<file path="src/rtl/cdc_event_sync_rx.sv">
// Toggle-crossing receiver: synchronises per-channel toggles, pulses on edges, counts events (sat) for a round-robin drain.
// Pulse lands SYNC_STAGES+1 edges after capture; evt_valid holds its record until evt_ready, while counters keep accumulating.
`timescale 1ns/1ps
module cdc_event_sync_rx #(
    parameter int CHANNELS    = 4,
    parameter int SYNC_STAGES = 2,
    parameter int CNT_W       = 4
) (
    input  logic                                       clk,
    input  logic                                       rst_n,
    input  logic [CHANNELS-1:0]                        tog_in,
    output logic [CHANNELS-1:0]                        ack_tog,
    output logic [CHANNELS-1:0]                        pulse_out,
    output logic                                       evt_valid,
    input  logic                                       evt_ready,
    output logic [((CHANNELS > 1) ? $clog2(CHANNELS) : 1)-1:0] evt_chan,
    output logic [CNT_W-1:0]                           evt_count,
    output logic [CHANNELS-1:0]                        ovf,
    input  logic [CHANNELS-1:0]                        ovf_clr
);
    localparam int CH_W = (CHANNELS > 1) ? $clog2(CHANNELS) : 1;
    localparam logic [CNT_W-1:0] CNT_MAX = '1;

    typedef enum logic {S_IDLE, S_OFFER} state_t;

    logic [CHANNELS-1:0][SYNC_STAGES-1:0] sync_q;
    logic [CHANNELS-1:0] last_q;
    logic [CHANNELS-1:0] sync_last;
    logic [CHANNELS-1:0] tog_edge;
    logic [CNT_W-1:0]    cnt_q [CHANNELS];
    logic [CH_W-1:0]     rr_q;
    logic [CH_W-1:0]     sel;
    logic [CH_W-1:0]     rr_next;
    logic                any_nz;
    logic                load;
    state_t              state;

    always_comb begin
        for (int i = 0; i < CHANNELS; i++) begin
            sync_last[i] = sync_q[i][SYNC_STAGES-1];
        end
    end

    assign tog_edge = sync_last ^ last_q;
    assign ack_tog  = sync_last;

    always_ff @(posedge clk or negedge rst_n) begin
        if (!rst_n) begin
            sync_q    <= '0;
            last_q    <= '0;
            pulse_out <= '0;
        end else begin
            for (int i = 0; i < CHANNELS; i++) begin
                sync_q[i] <= {sync_q[i][SYNC_STAGES-2:0], tog_in[i]};
            end
            last_q    <= sync_last;
            pulse_out <= tog_edge;
        end
    end

    // First nonzero counter at or after the round-robin pointer, wrapping.
    always_comb begin
        int idx;
        any_nz = 1'b0;
        sel    = '0;
        idx    = 0;
        for (int k = 0; k < CHANNELS; k++) begin
            idx = (int'(rr_q) + k) % CHANNELS;
            if (!any_nz && cnt_q[CH_W'(idx)] != '0) begin
                any_nz = 1'b1;
                sel    = CH_W'(idx);
            end
        end
    end

    assign rr_next = (sel == CH_W'(CHANNELS - 1)) ? '0 : sel + 1'b1;
    assign load    = any_nz && (state == S_IDLE || evt_ready);

    always_ff @(posedge clk or negedge rst_n) begin
        if (!rst_n) begin
            for (int i = 0; i < CHANNELS; i++) begin
                cnt_q[i] <= '0;
            end
            ovf <= '0;
        end else begin
            for (int i = 0; i < CHANNELS; i++) begin
                // An edge coinciding with the snapshot starts the next record at 1.
                if (load && sel == CH_W'(i)) begin
                    cnt_q[i] <= tog_edge[i] ? CNT_W'(1) : '0;
                end else if (tog_edge[i] && cnt_q[i] != CNT_MAX) begin
                    cnt_q[i] <= cnt_q[i] + 1'b1;
                end

                if (tog_edge[i] && cnt_q[i] == CNT_MAX && !(load && sel == CH_W'(i))) begin
                    ovf[i] <= 1'b1;
                end else if (ovf_clr[i]) begin
                    ovf[i] <= 1'b0;
                end
            end
        end
    end

    always_ff @(posedge clk or negedge rst_n) begin
        if (!rst_n) begin
            state     <= S_IDLE;
            evt_valid <= 1'b0;
            evt_chan  <= '0;
            evt_count <= '0;
            rr_q      <= '0;
        end else if (load) begin
            state     <= S_OFFER;
            evt_valid <= 1'b1;
            evt_chan  <= sel;
            evt_count <= cnt_q[sel];
            rr_q      <= rr_next;
        end else if (state == S_OFFER && evt_ready) begin
            state     <= S_IDLE;
            evt_valid <= 1'b0;
        end
    end
endmodule
</file>
<file path="config.mk">
export PLATFORM = ihp-sg13g2
export DESIGN_NAME = cdc_event_sync_rx
export DESIGN_NICKNAME = d
export VERILOG_FILES = /design/src/rtl/cdc_event_sync_rx.sv
export SDC_FILE = /design/constraint.sdc
export NUM_CORES = 1
export LEC_CHECK = 0
export ABC_AREA = 1
export BUFFER_PORTS_ARGS = -buffer_cell sg13g2_buf_2
export CELL_PAD_IN_SITES_DETAIL_PLACEMENT = 0
export CELL_PAD_IN_SITES_GLOBAL_PLACEMENT = 1
export CORE_MARGIN = 20
export CORE_UTILIZATION = 40
export CTS_CLUSTER_SIZE = 7
export DETAILED_ROUTE_END_ITERATION = 6
export GPL_TIMING_DRIVEN = 0
export PLACE_DENSITY = 0.81
export SYNTH_ARGS = -nofsm -noshare
export SYNTH_HDL_FRONTEND = slang
export SYNTH_SLANG_ARGS = --single-unit
</file>
<file path="constraint.sdc">
create_clock -name clk -period 4.15 [get_ports clk]
set_input_delay 0 -clock clk [delete_from_list [all_inputs] [get_ports clk]]
set_output_delay 0 -clock clk [all_outputs]
set_load 0.01 [all_outputs]
</file>
==> results of run 1 <==
-- cell usage in the layout (no fill, tap or decap) --
cell type,netlist,layout
a21o_1,1,1
a21oi_1,14,14
buf_1,4,14
buf_2,1,30
buf_4,0,9
buf_8,2,2
dfrbpq_1,45,45
dlygate4sd3_1,0,9
inv_1,12,15
inv_2,5,5
nand2_1,39,39
nand2_2,7,7
nand2b_1,9,9
nand3_1,29,29
nand3b_1,2,2
nand4_1,3,3
nor2_1,27,27
nor2_2,5,5
nor2b_1,13,13
nor2b_2,1,1
nor3_1,3,3
o21ai_1,10,10
xnor2_1,4,4
xor2_1,5,5
-- layer usage --
metal,track usage,vias to the layer above,wire (microns)
Metal1,-,934,-
Metal2,0.121,706,3580
Metal3,0.0734,13,2680
Metal4,0,0,64
Metal5,0,-,0
-- stage by stage --
stage	cell area (sq um)	std cells	utilization	hold WS (ps)	setup WS (ps)
floorplan	3920	241	-	32.2	2830
global placement	4190	270	0.450	90.9	2680
detailed placement	4260	280	0.458	91.0	2460
CTS	4550	301	0.490	77.3	2450
global route	4550	301	0.490	71.6	2300
finish	4550	301	0.490	73.9	2450
-- state kept, by name, summed over array words and instances (netlist names) --
register   cells
sync_q         4
evt_chan       2
rr_q           2
ovf            4
state          1
evt_count      4
cnt_q         16
ack_tog        4
pulse_out      4
last_q         4
-- cell type report --
type / count / area share
multi-input combinational: 172 / 0.336
timing repair buffer: 48 / 0.106
clock buffer: 9 / 0.0287
buffer: 7 / 0.0187
clock inverter: 3 / 0.00359
sequential: 45 / 0.484
inverter: 17 / 0.0223
-- power by group --
part | switching, uW | internal, uW | total, uW
clock | 89.0 | 81.7 | 171
combinational | 330 | 232 | 562
sequential | 63.5 | 753 | 817
total | 483 | 1070 | 1550
-- repair_timing --
action | in CTS | in global routing
hold buffers | 9 | 0
endpoints found under the hold margin | 9 | 0
gates resized for setup | 0 | 0
-- logic make-up after synthesis --
| group | Yosys count | synth area share |
|---|---|---|
| AND/OR/NAND/NOR | 138 | 0.298 |
| flip-flops | 45 | 0.562 |
| AO/OA/AOI/OAI | 25 | 0.0587 |
| buffers and inverters | 24 | 0.0476 |
| XOR/XNOR | 9 | 0.0333 |
-- critical path: cells and delay by family, from the launching register on --
kind | cells | cell delay [ps]
buf+inv | 2 | 240
flops | 1 | 220
simple gates | 10 | 990
compound gates | 2 | 130
-- final timing paths --
path | end | start | cells past startpoint
max | cnt_q[4] | cnt_q[3] | 14
min in group clk | ack_tog[2] | sync_q[4] | 0
min reg2reg | ack_tog[2] | sync_q[4] | 0
max in group asynchronous | pulse_out[0] | rst_n | 3
max reg2reg | cnt_q[4] | cnt_q[3] | 14
min | state | rst_n | 2
==> impl_metrics.csv, run 1 <==
group,metric,value,unit
status,status,"complete, no violations",
cells_and_area,n_antenna_cell,0,
cells_and_area,drive_gt1_frac,0.196,
sta,worst_pin_slew,246,ps
yosys,yosys.cell_types.count,22,
power,p_per_area,340,nW/um^2
route,ant_nets,0,
sta,drv_fanout,0,
worst_setup_path,cp_max_fo,8,
job,cap_violations,0,
cts,numCtsBuffers,9,
yosys,synth_cells,241,
sta,slew_violations,0,
cells_and_area,nFillCells,547,
power,peakVddDrop,2.91,mV
route,vias,1653,
worst_setup_path,start_kind,"flip-flop",
yosys,ys.flop_type,"dfrbpq_1",
sta,maxSlewHeadroom,0.902,
floorplan,die_area,19300,sq um
global_route,grt_pass1_vias,1709,
floorplan,die_width,139,microns
global_route,grt_pass1_wl,10000,microns
worst_setup_path,critPathMostFrequentCell,"nand2_2",
floorplan,taps,0,
cts,ctsLongestPathBuffers,2,
floorplan,die_h,139,microns
yosys,postSynthAreaPerCell,16.3,sq um
power,finalPower,1550,uW
route,drt-initial-drc-count,71,
route,drc,0,
route,dr.pass1.iters,4,
worst_setup_path,endpoint_kind,"flip-flop",
floorplan,design.core.area,9300,sq um
yosys,yosys.area.top_type_share,0.562,
cts,clock_latency,230,ps
worst_setup_path,critical_path_required,4260,ps
yosys,synthesis.area,3920,sq um
cells_and_area,area_delta_synth_final,16.0,%
global_route,antenna_found_initial,0,
placed_design,port_buffers,29,
yosys,synthTopCellsByArea,"dfrbpq_1, nand2_1, nand3_1, nor2_1, a21oi_1",
cts,clockRootBuffer,"buf_4",
min_path,hp-class,"primary input to async pin",
cells_and_area,seqCellArea,2200,sq um
sta,final_hold_viol_count,0,
cells_and_area,multi_input_area,1530,sq um
cts,cts_tree,"built",
yosys,synth_common_cells,"dfrbpq_1, nand2_1, nand3_1",
sta,fin_crit_sh,0.409,
global_route,grt_max_degree,9,
cts,htree_levels,3,
cells_and_area,nets,311,
yosys,synth_most_common_cell,"dfrbpq_1",
floorplan,rows,25,
yosys,synth.largest_area_cell,"dfrbpq_1",
cts,cts.sinks,45,
sta,finalSetupViolations,0,
route,routedWlPerCell,21.0,microns
worst_setup_path,crit_chain,"nor2_1 > nand3_1 > nand3_1 > nand2_2 > a21oi_1 > nand2_2 > nand2_2 > buf_8 > buf_1 > nand2_2 > nor2_2 > nor2b_2 > nor2_2 > a21oi_1",
yosys,synth_nets,252,
cts,cts.clk_slew.worst_paths,40,ps
sta,max_freq,0.590,GHz
global_route,gr-total-overflow,0,
sta,finalSetupTns,0,ps
worst_setup_path,ff2ff_setup_slack,2450,ps
cts,cts_setup_buffers,0,
route,drt-vias-per-instance,5.49,
floorplan,io_pins,30,
yosys,ys_warn_count,1,
global_route,grt_usage,0.0471,
worst_setup_path,cp_slowest_stage_delay,220,ps
sta,rsz0062_at_grt,"no",
worst_setup_path,critPathArrivalTime,1810,ps
placed_design,gp_congestion,0.495,
yosys,ys_seq_elements,45,
placed_design,hpwl,4870,microns
power,power_leakage,0.322,uW
route,wl,6330,microns
sta,worst_clock_skew,6.20,ps
sta,period_needed,1700,ps
floorplan,initial_core_util,0.422,
worst_setup_path,critPathSlowestCell,"dfrbpq_1",
yosys,ys_seq_area_frac,0.562,
worst_setup_path,worstSetupPathType,"flip-flop to flip-flop",
(Power assumes the default switching activity.)
==> inputs of run 2 (changes only) <==
Settings changed: PLACE_DENSITY 0.81 to 0.84.
Clock period 4.15 ns to 1.35 ns, I/O delays scaled along.
==> impl_metrics.csv, run 2 (synthesis gave the netlist of run 1 again) <==
group,metric,value,unit
global_route,grt_pass1_vias,1849,
job,cap_violations,0,
sta,final_hold_viol_count,0,
cells_and_area,nets,352,
placed_design,hpwl,4920,microns
cells_and_area,final_common_cell,"buf_1",
floorplan,die_h,139,microns
cells_and_area,largest_reg_flops,16,
cts,cts_tree,"built",
floorplan,design.core.area,9300,sq um
floorplan,rows,25,
worst_setup_path,critPathBufInv,3,
sta,maxSlewHeadroom,0.910,
worst_setup_path,critPathArrivalTime,1650,ps
cts,clock_latency,230,ps
worst_setup_path,critical_path_required,1470,ps
global_route,use_metal4,0.00120,
worst_setup_path,cp_max_fo,5,
cells_and_area,area_delta_synth_final,30.0,%
sta,worst_pin_slew,226,ps
worst_setup_path,critPathSlowestCell,"dfrbpq_1",
cts,htree_levels,3,
global_route,grt_usage,0.0516,
status,status,"finished with violations",
cells_and_area,layoutNonFillerInstCount,342,
cts,numCtsBuffers,9,
route,ant_nets,0,
global_route,metal3_usage,0.0732,
placed_design,dp_cells,280,
power,finalPower,5530,uW
floorplan,taps,0,
worst_setup_path,endpoint_kind,"flip-flop",
power,combPwrFrac,0.442,
cells_and_area,seqCellArea,2220,sq um
sta,max_freq,0.653,GHz
power,sw_frac_of_total,0.326,
worst_setup_path,r2r-start,"cnt_q[6]",
cells_and_area,nFillCells,513,
sta,fin_ws,-182,ps
global_route,grt_pass1_wl,11000,microns
worst_setup_path,worstRegToRegCells,14,
cells_and_area,layout_common_cells,"buf_1, buf_2, dfrbpq_1",
worst_setup_path,crit_cells,14,
route,vias,1862,
power,p_per_area,1090,nW/um^2
route,wl,7260,microns
cts,cts.sinks,45,
route,routedWlPerCell,21.2,microns
floorplan,initial_core_util,0.422,
placed_design,gp_congestion,0.491,
power,power_leakage,0.296,uW
cells_and_area,drive_gt1_frac,0.316,
route,drt-initial-drc-count,101,
sta,slew_violations,0,
global_route,use_metal2,0.140,
floorplan,die_area,19300,sq um
worst_setup_path,critPathMostFrequentCell,"nand2_2",
global_route,gr-total-overflow,0,
sta,fin_crit_sh,1.13,
route,drc,0,
power,peakVddDrop,9.07,mV
worst_setup_path,worstSetupPathType,"flip-flop to flip-flop",
worst_setup_path,cp-startpoint,"cnt_q[6]",
power,p_int,3730,uW
route,drt-vias-per-instance,5.44,
sta,drv_fanout,0,
cells_and_area,regMostFlops,"cnt_q",
global_route,grt_max_degree,9,
status,violations,"negative setup slack",
route,dr.pass1.iters,4,
worst_setup_path,crit_family,"simple AND/OR/NAND/NOR gates",
cts,cts.clk_slew.worst_paths,50,ps
power,switchingPower,1810,uW
power,seqPwrFrac,0.461,
sta,period_needed,1530,ps
floorplan,io_pins,30,
worst_setup_path,ff2ff_setup_slack,-180,ps
power,p_clk_frac,0.097,
cells_and_area,multi_input_area,1630,sq um
cells_and_area,n_antenna_cell,0,
min_path,hp-class,"primary input to async pin",
floorplan,die_width,139,microns
sta,worst_clock_skew,4.07,ps
worst_setup_path,cp_slowest_stage_delay,220,ps
worst_setup_path,crit_chain,"nor2_2 > nand3_1 > nand3_1 > nand2_2 > nor2_2 > nand2_2 > nand2_2 > nand2_2 > buf_1 > nor2_2 > nand2_2 > inv_4 > buf_2 > nor2_2",
global_route,antenna_found_initial,0,
sta,rsz0062_at_grt,"yes",
placed_design,port_buffers,29,
worst_setup_path,start_kind,"flip-flop",
cts,ctsLongestPathBuffers,2,
sta,finalSetupViolations,27,
global_route,grt_busiest_layer,"Metal2",
cts,clockRootBuffer,"buf_4",
==> run 2: cell types whose count changed in the layout (fill, tap and decap cells not counted), moves of 4 or more <==
cell / change
buf_1: +32
buf_2: +5
dfrbpq_1: -10
dfrbpq_2: +10
inv_4: +4
nand2_1: -10
nand2_2: +10
nor2_1: -11
nor2_2: +11
==> run 2: final timing paths <==
check                               end
hold reg to reg              ack_tog[2]
hold / removal                  rr_q[0]
max in group asynchronous  evt_count[0]
min in group clk             ack_tog[2]
setup reg to reg              cnt_q[10]
setup / recovery              cnt_q[10]
==> run 2: through the flow <==
| step | setup WS, ps | TNS (ps) | cell area [sq um] | util | hold slack (ps) |
|---|---|---|---|---|---|
| after floorplan | 32.9 | 0 | 3920 | - | 32.2 |
| after global routing | -316 | -6340 | 5100 | 0.548 | 76.4 |
| after global placement | -110 | -1360 | 4190 | 0.450 | 91.0 |
| final | -182 | -3310 | 5100 | 0.548 | 75.1 |
| after detailed placement | -308 | -4640 | 4260 | 0.458 | 91.0 |
| after CTS | -121 | -1620 | 4940 | 0.532 | 78.5 |
==> run 2: per-layer routing <==
layer   routed length (microns)  part of all wire
Metal5                        0                 0
Metal4                      140             0.019
Metal3                     2820              0.39
Metal2                     4300              0.59
==> run 2: cell type report <==
type                       instances  share of cell area
buffer                             7              0.0167
clock buffer                       9              0.0256
clock inverter                     3             0.00320
inverter                          17              0.0260
multi-input combinational        172               0.321
sequential                        45               0.436
timing repair buffer              89               0.172
==> run 2: timing repair <==
item	CTS	global route
hold endpoints to repair	9	0
setup buffers	31	15
resized for setup	39	22
pin swaps	25	19
hold buffers	9	0
endpoints found under the setup margin	28	29
==> run 2: worst reg2reg max path: cells and delay by family (launching register included) <==
kind,cells,stage delay [ps]
flip-flops,1,220
buffers and inverters,3,210
AND/OR/NAND/NOR,11,1010
==> run 2: power groups by stage <==
| stage | clock network (uW) | registers (uW) | logic (uW) |
|---|---|---|---|
| floorplan | 0 | 2500 | 1300 |
| global placement | 0 | 2530 | 1680 |
| detailed placement | 0 | 2540 | 1720 |
| CTS | 555 | 2550 | 2210 |
| global route | 607 | 2580 | 2670 |
| finish | 537 | 2550 | 2450 |
==> inputs of run 3 (changes only) <==
--- a/config.mk
+++ b/config.mk
@@ -10,4 +10,5 @@
 export CELL_PAD_IN_SITES_DETAIL_PLACEMENT = 0
 export CELL_PAD_IN_SITES_GLOBAL_PLACEMENT = 1
+export CORE_ASPECT_RATIO = 1.75
 export CORE_MARGIN = 20
 export CORE_UTILIZATION = 40
==> constraint.sdc (replaced) <==
create_clock -name clk -period 1.35 [get_ports clk]
set_input_delay 0.3375 -clock clk [delete_from_list [all_inputs] [get_ports clk]]
set_output_delay 0.3375 -clock clk [all_outputs]
set_load 0.01 [all_outputs]
==> impl_metrics.csv, run 3 (synthesis gave the netlist of run 1 again) <==
group,metric,value,unit
status,status,"finished with violations",
status,violations,"negative setup slack",
cells_and_area,final_area,4880,sq um
placed_design,gp_congestion,0.478,
cts,cts.clk_slew.worst_paths,50,ps
sta,finalSetupTns,-3120,ps
cts,htree_levels,3,
route,drt-vias-per-instance,5.74,
cells_and_area,layout_common_cells,"buf_1, dfrbpq_1, buf_2",
floorplan,die_area,19600,sq um
min_path,hp-class,"primary input to flip-flop",
route,wl,7270,microns
floorplan,die_width,115,microns
worst_setup_path,critPathArrivalTime,1650,ps
floorplan,rows,33,
global_route,gr-total-overflow,0,
job,cap_violations,0,
placed_design,place_area,4250,sq um
floorplan,io_pins,30,
cts,clock_latency,230,ps
worst_setup_path,worstSetupPathType,"flip-flop to flip-flop",
cts,cts_tree,"built",
global_route,grt_pass1_wl,11700,microns
global_route,metal3_usage,0.0743,
cells_and_area,utilization,0.526,
cells_and_area,n_antenna_cell,0,
sta,worst_pin_slew,235,ps
power,sw_frac_of_total,0.328,
global_route,grt_max_degree,9,
cells_and_area,drive_gt1_frac,0.284,
sta,fin_crit_sh,1.14,
cells_and_area,nets,344,
global_route,grt_usage,0.0563,
sta,final_hold_viol_count,0,
global_route,antenna_found_initial,0,
cts,cts.sinks,45,
global_route,grt_busiest_layer,"Metal2",
cts,cts_hold_buffers,0,
cells_and_area,final_common_cell,"buf_1",
global_route,use_metal2,0.156,
power,finalPower,5470,uW
cells_and_area,regMostFlops,"cnt_q",
floorplan,die_h,171,microns
route,routed-wl-metal4,557,microns
route,vias,1916,
cells_and_area,area_delta_synth_final,24.4,%
power,p_per_area,1120,nW/um^2
worst_setup_path,start_kind,"flip-flop",
worst_setup_path,endpoint_kind,"flip-flop",
worst_setup_path,ff2ff_setup_slack,-190,ps
worst_setup_path,crit_chain,"xor2_1 > nand3_1 > buf_1 > buf_1 > o21ai_1 > nand2_1 > nand2_2 > buf_1 > nand4_1 > nand3_1 > nor2b_1 > nor2b_1",
power,switchingPower,1790,uW
sta,drv_fanout,0,
route,drc,0,
placed_design,hpwl,5130,microns
sta,worst_clock_skew,6.93,ps
power,p_int,3680,uW
floorplan,taps,0,
sta,fin_ws,-186,ps
power,p_clk_frac,0.098,
cells_and_area,largest_reg_flops,16,
sta,slew_violations,0,
worst_setup_path,critPathMostFrequentCell,"buf_1",
route,wl_metal2,4200,microns
sta,finalSetupViolations,28,
placed_design,port_buffers,29,
cts,ctsLongestPathBuffers,2,
route,ant_nets,0,
worst_setup_path,critical_path_required,1460,ps
route,routedWlPerCell,21.8,microns
cts,clockRootBuffer,"buf_4",
power,power_leakage,0.303,uW
sta,period_needed,1540,ps
worst_setup_path,cp_slowest_stage_delay,240,ps
sta,maxSlewHeadroom,0.906,
cts,numCtsBuffers,9,
floorplan,initial_core_util,0.423,
sta,max_freq,0.651,GHz
global_route,grt_pass1_vias,1906,
worst_setup_path,critPathSlowestCell,"dfrbpq_2",
global_route,use_metal4,0.00385,
route,wl_metal3,2510,microns
power,seqPwrFrac,0.470,
power,combPwrFrac,0.431,
worst_setup_path,cp_max_fo,6,
route,drt-initial-drc-count,132,
placed_design,place_ws,-313,ps
floorplan,design.core.area,9280,sq um
sta,rsz0062_at_grt,"yes",
route,dr.pass1.iters,4,
power,peakVddDrop,8.26,mV
[run 3: cell types whose count changed in the layout (fill, tap and decap cells not counted), sizes merged]
cell,before,now
dlygate4sd3,9,0
buf,96,97
[run 3: worst paths after layout]
check / end / startpoint / cells after the start
worst max register to register: evt_count[2] / rr_q[0] / 12
max in group asynchronous: ovf[0] / rst_n / 4
worst max-delay path: evt_count[2] / rr_q[0] / 12
min in group asynchronous: sync_q[6] / rst_n / 2
worst min-delay path: sync_q[0] / tog_in[0] / 1
worst min register to register: ack_tog[2] / sync_q[4] / 0
[run 3: power groups by stage]
| stage | clock network, uW | logic, uW | registers, uW |
|---|---|---|---|
| after detailed placement | 0 | 1730 | 2540 |
| final | 536 | 2360 | 2570 |
| after floorplan | 0 | 1300 | 2500 |
| after global placement | 0 | 1690 | 2530 |
| after global routing | 609 | 2580 | 2610 |
| after CTS | 562 | 2180 | 2550 |
[run 3: what timing repair did]
| item | in CTS | in global routing |
|---|---|---|
| setup buffers | 32 | 13 |
| resized for setup | 33 | 13 |
| setup endpoints to repair | 29 | 29 |
| gates cloned | 0 | 0 |
| pin swaps | 22 | 16 |
[run 3: final cells by class]
class                           instances  area (sq um)
Fill cell                             528          4400
Sequential cell                        45          2220
Multi-Input combinational cell        172          1610
Timing Repair Buffer                   82           706
Clock buffer                            9           131
Inverter                               17           116
Buffer                                  6          76.2
Clock inverter                          3          16.3
[run 3: metrics by stage]
step           instances  hold slack (ps)
4_1_cts              323              168
5_1_grt              334              152
3_3_place_gp         270              184
3_5_place_dp         279              188
6_report             334              187
2_1_floorplan        241              184
[run 3: worst max-delay path: cells and delay by family, from the launching register on]
family	cells	cell delay [ps]
AO/OA/AOI/OAI	1	50
flip-flops	1	240
buffers and inverters	3	270
AND/OR/NAND/NOR	7	660
XOR/XNOR	1	200
[run 3: layer usage]
| metal | share of wire | vias up |
|---|---|---|
| Metal1 | - | 1002 |
| Metal2 | 0.58 | 840 |
| Metal3 | 0.35 | 74 |
| Metal4 | 0.077 | 0 |
| Metal5 | 0 | - |
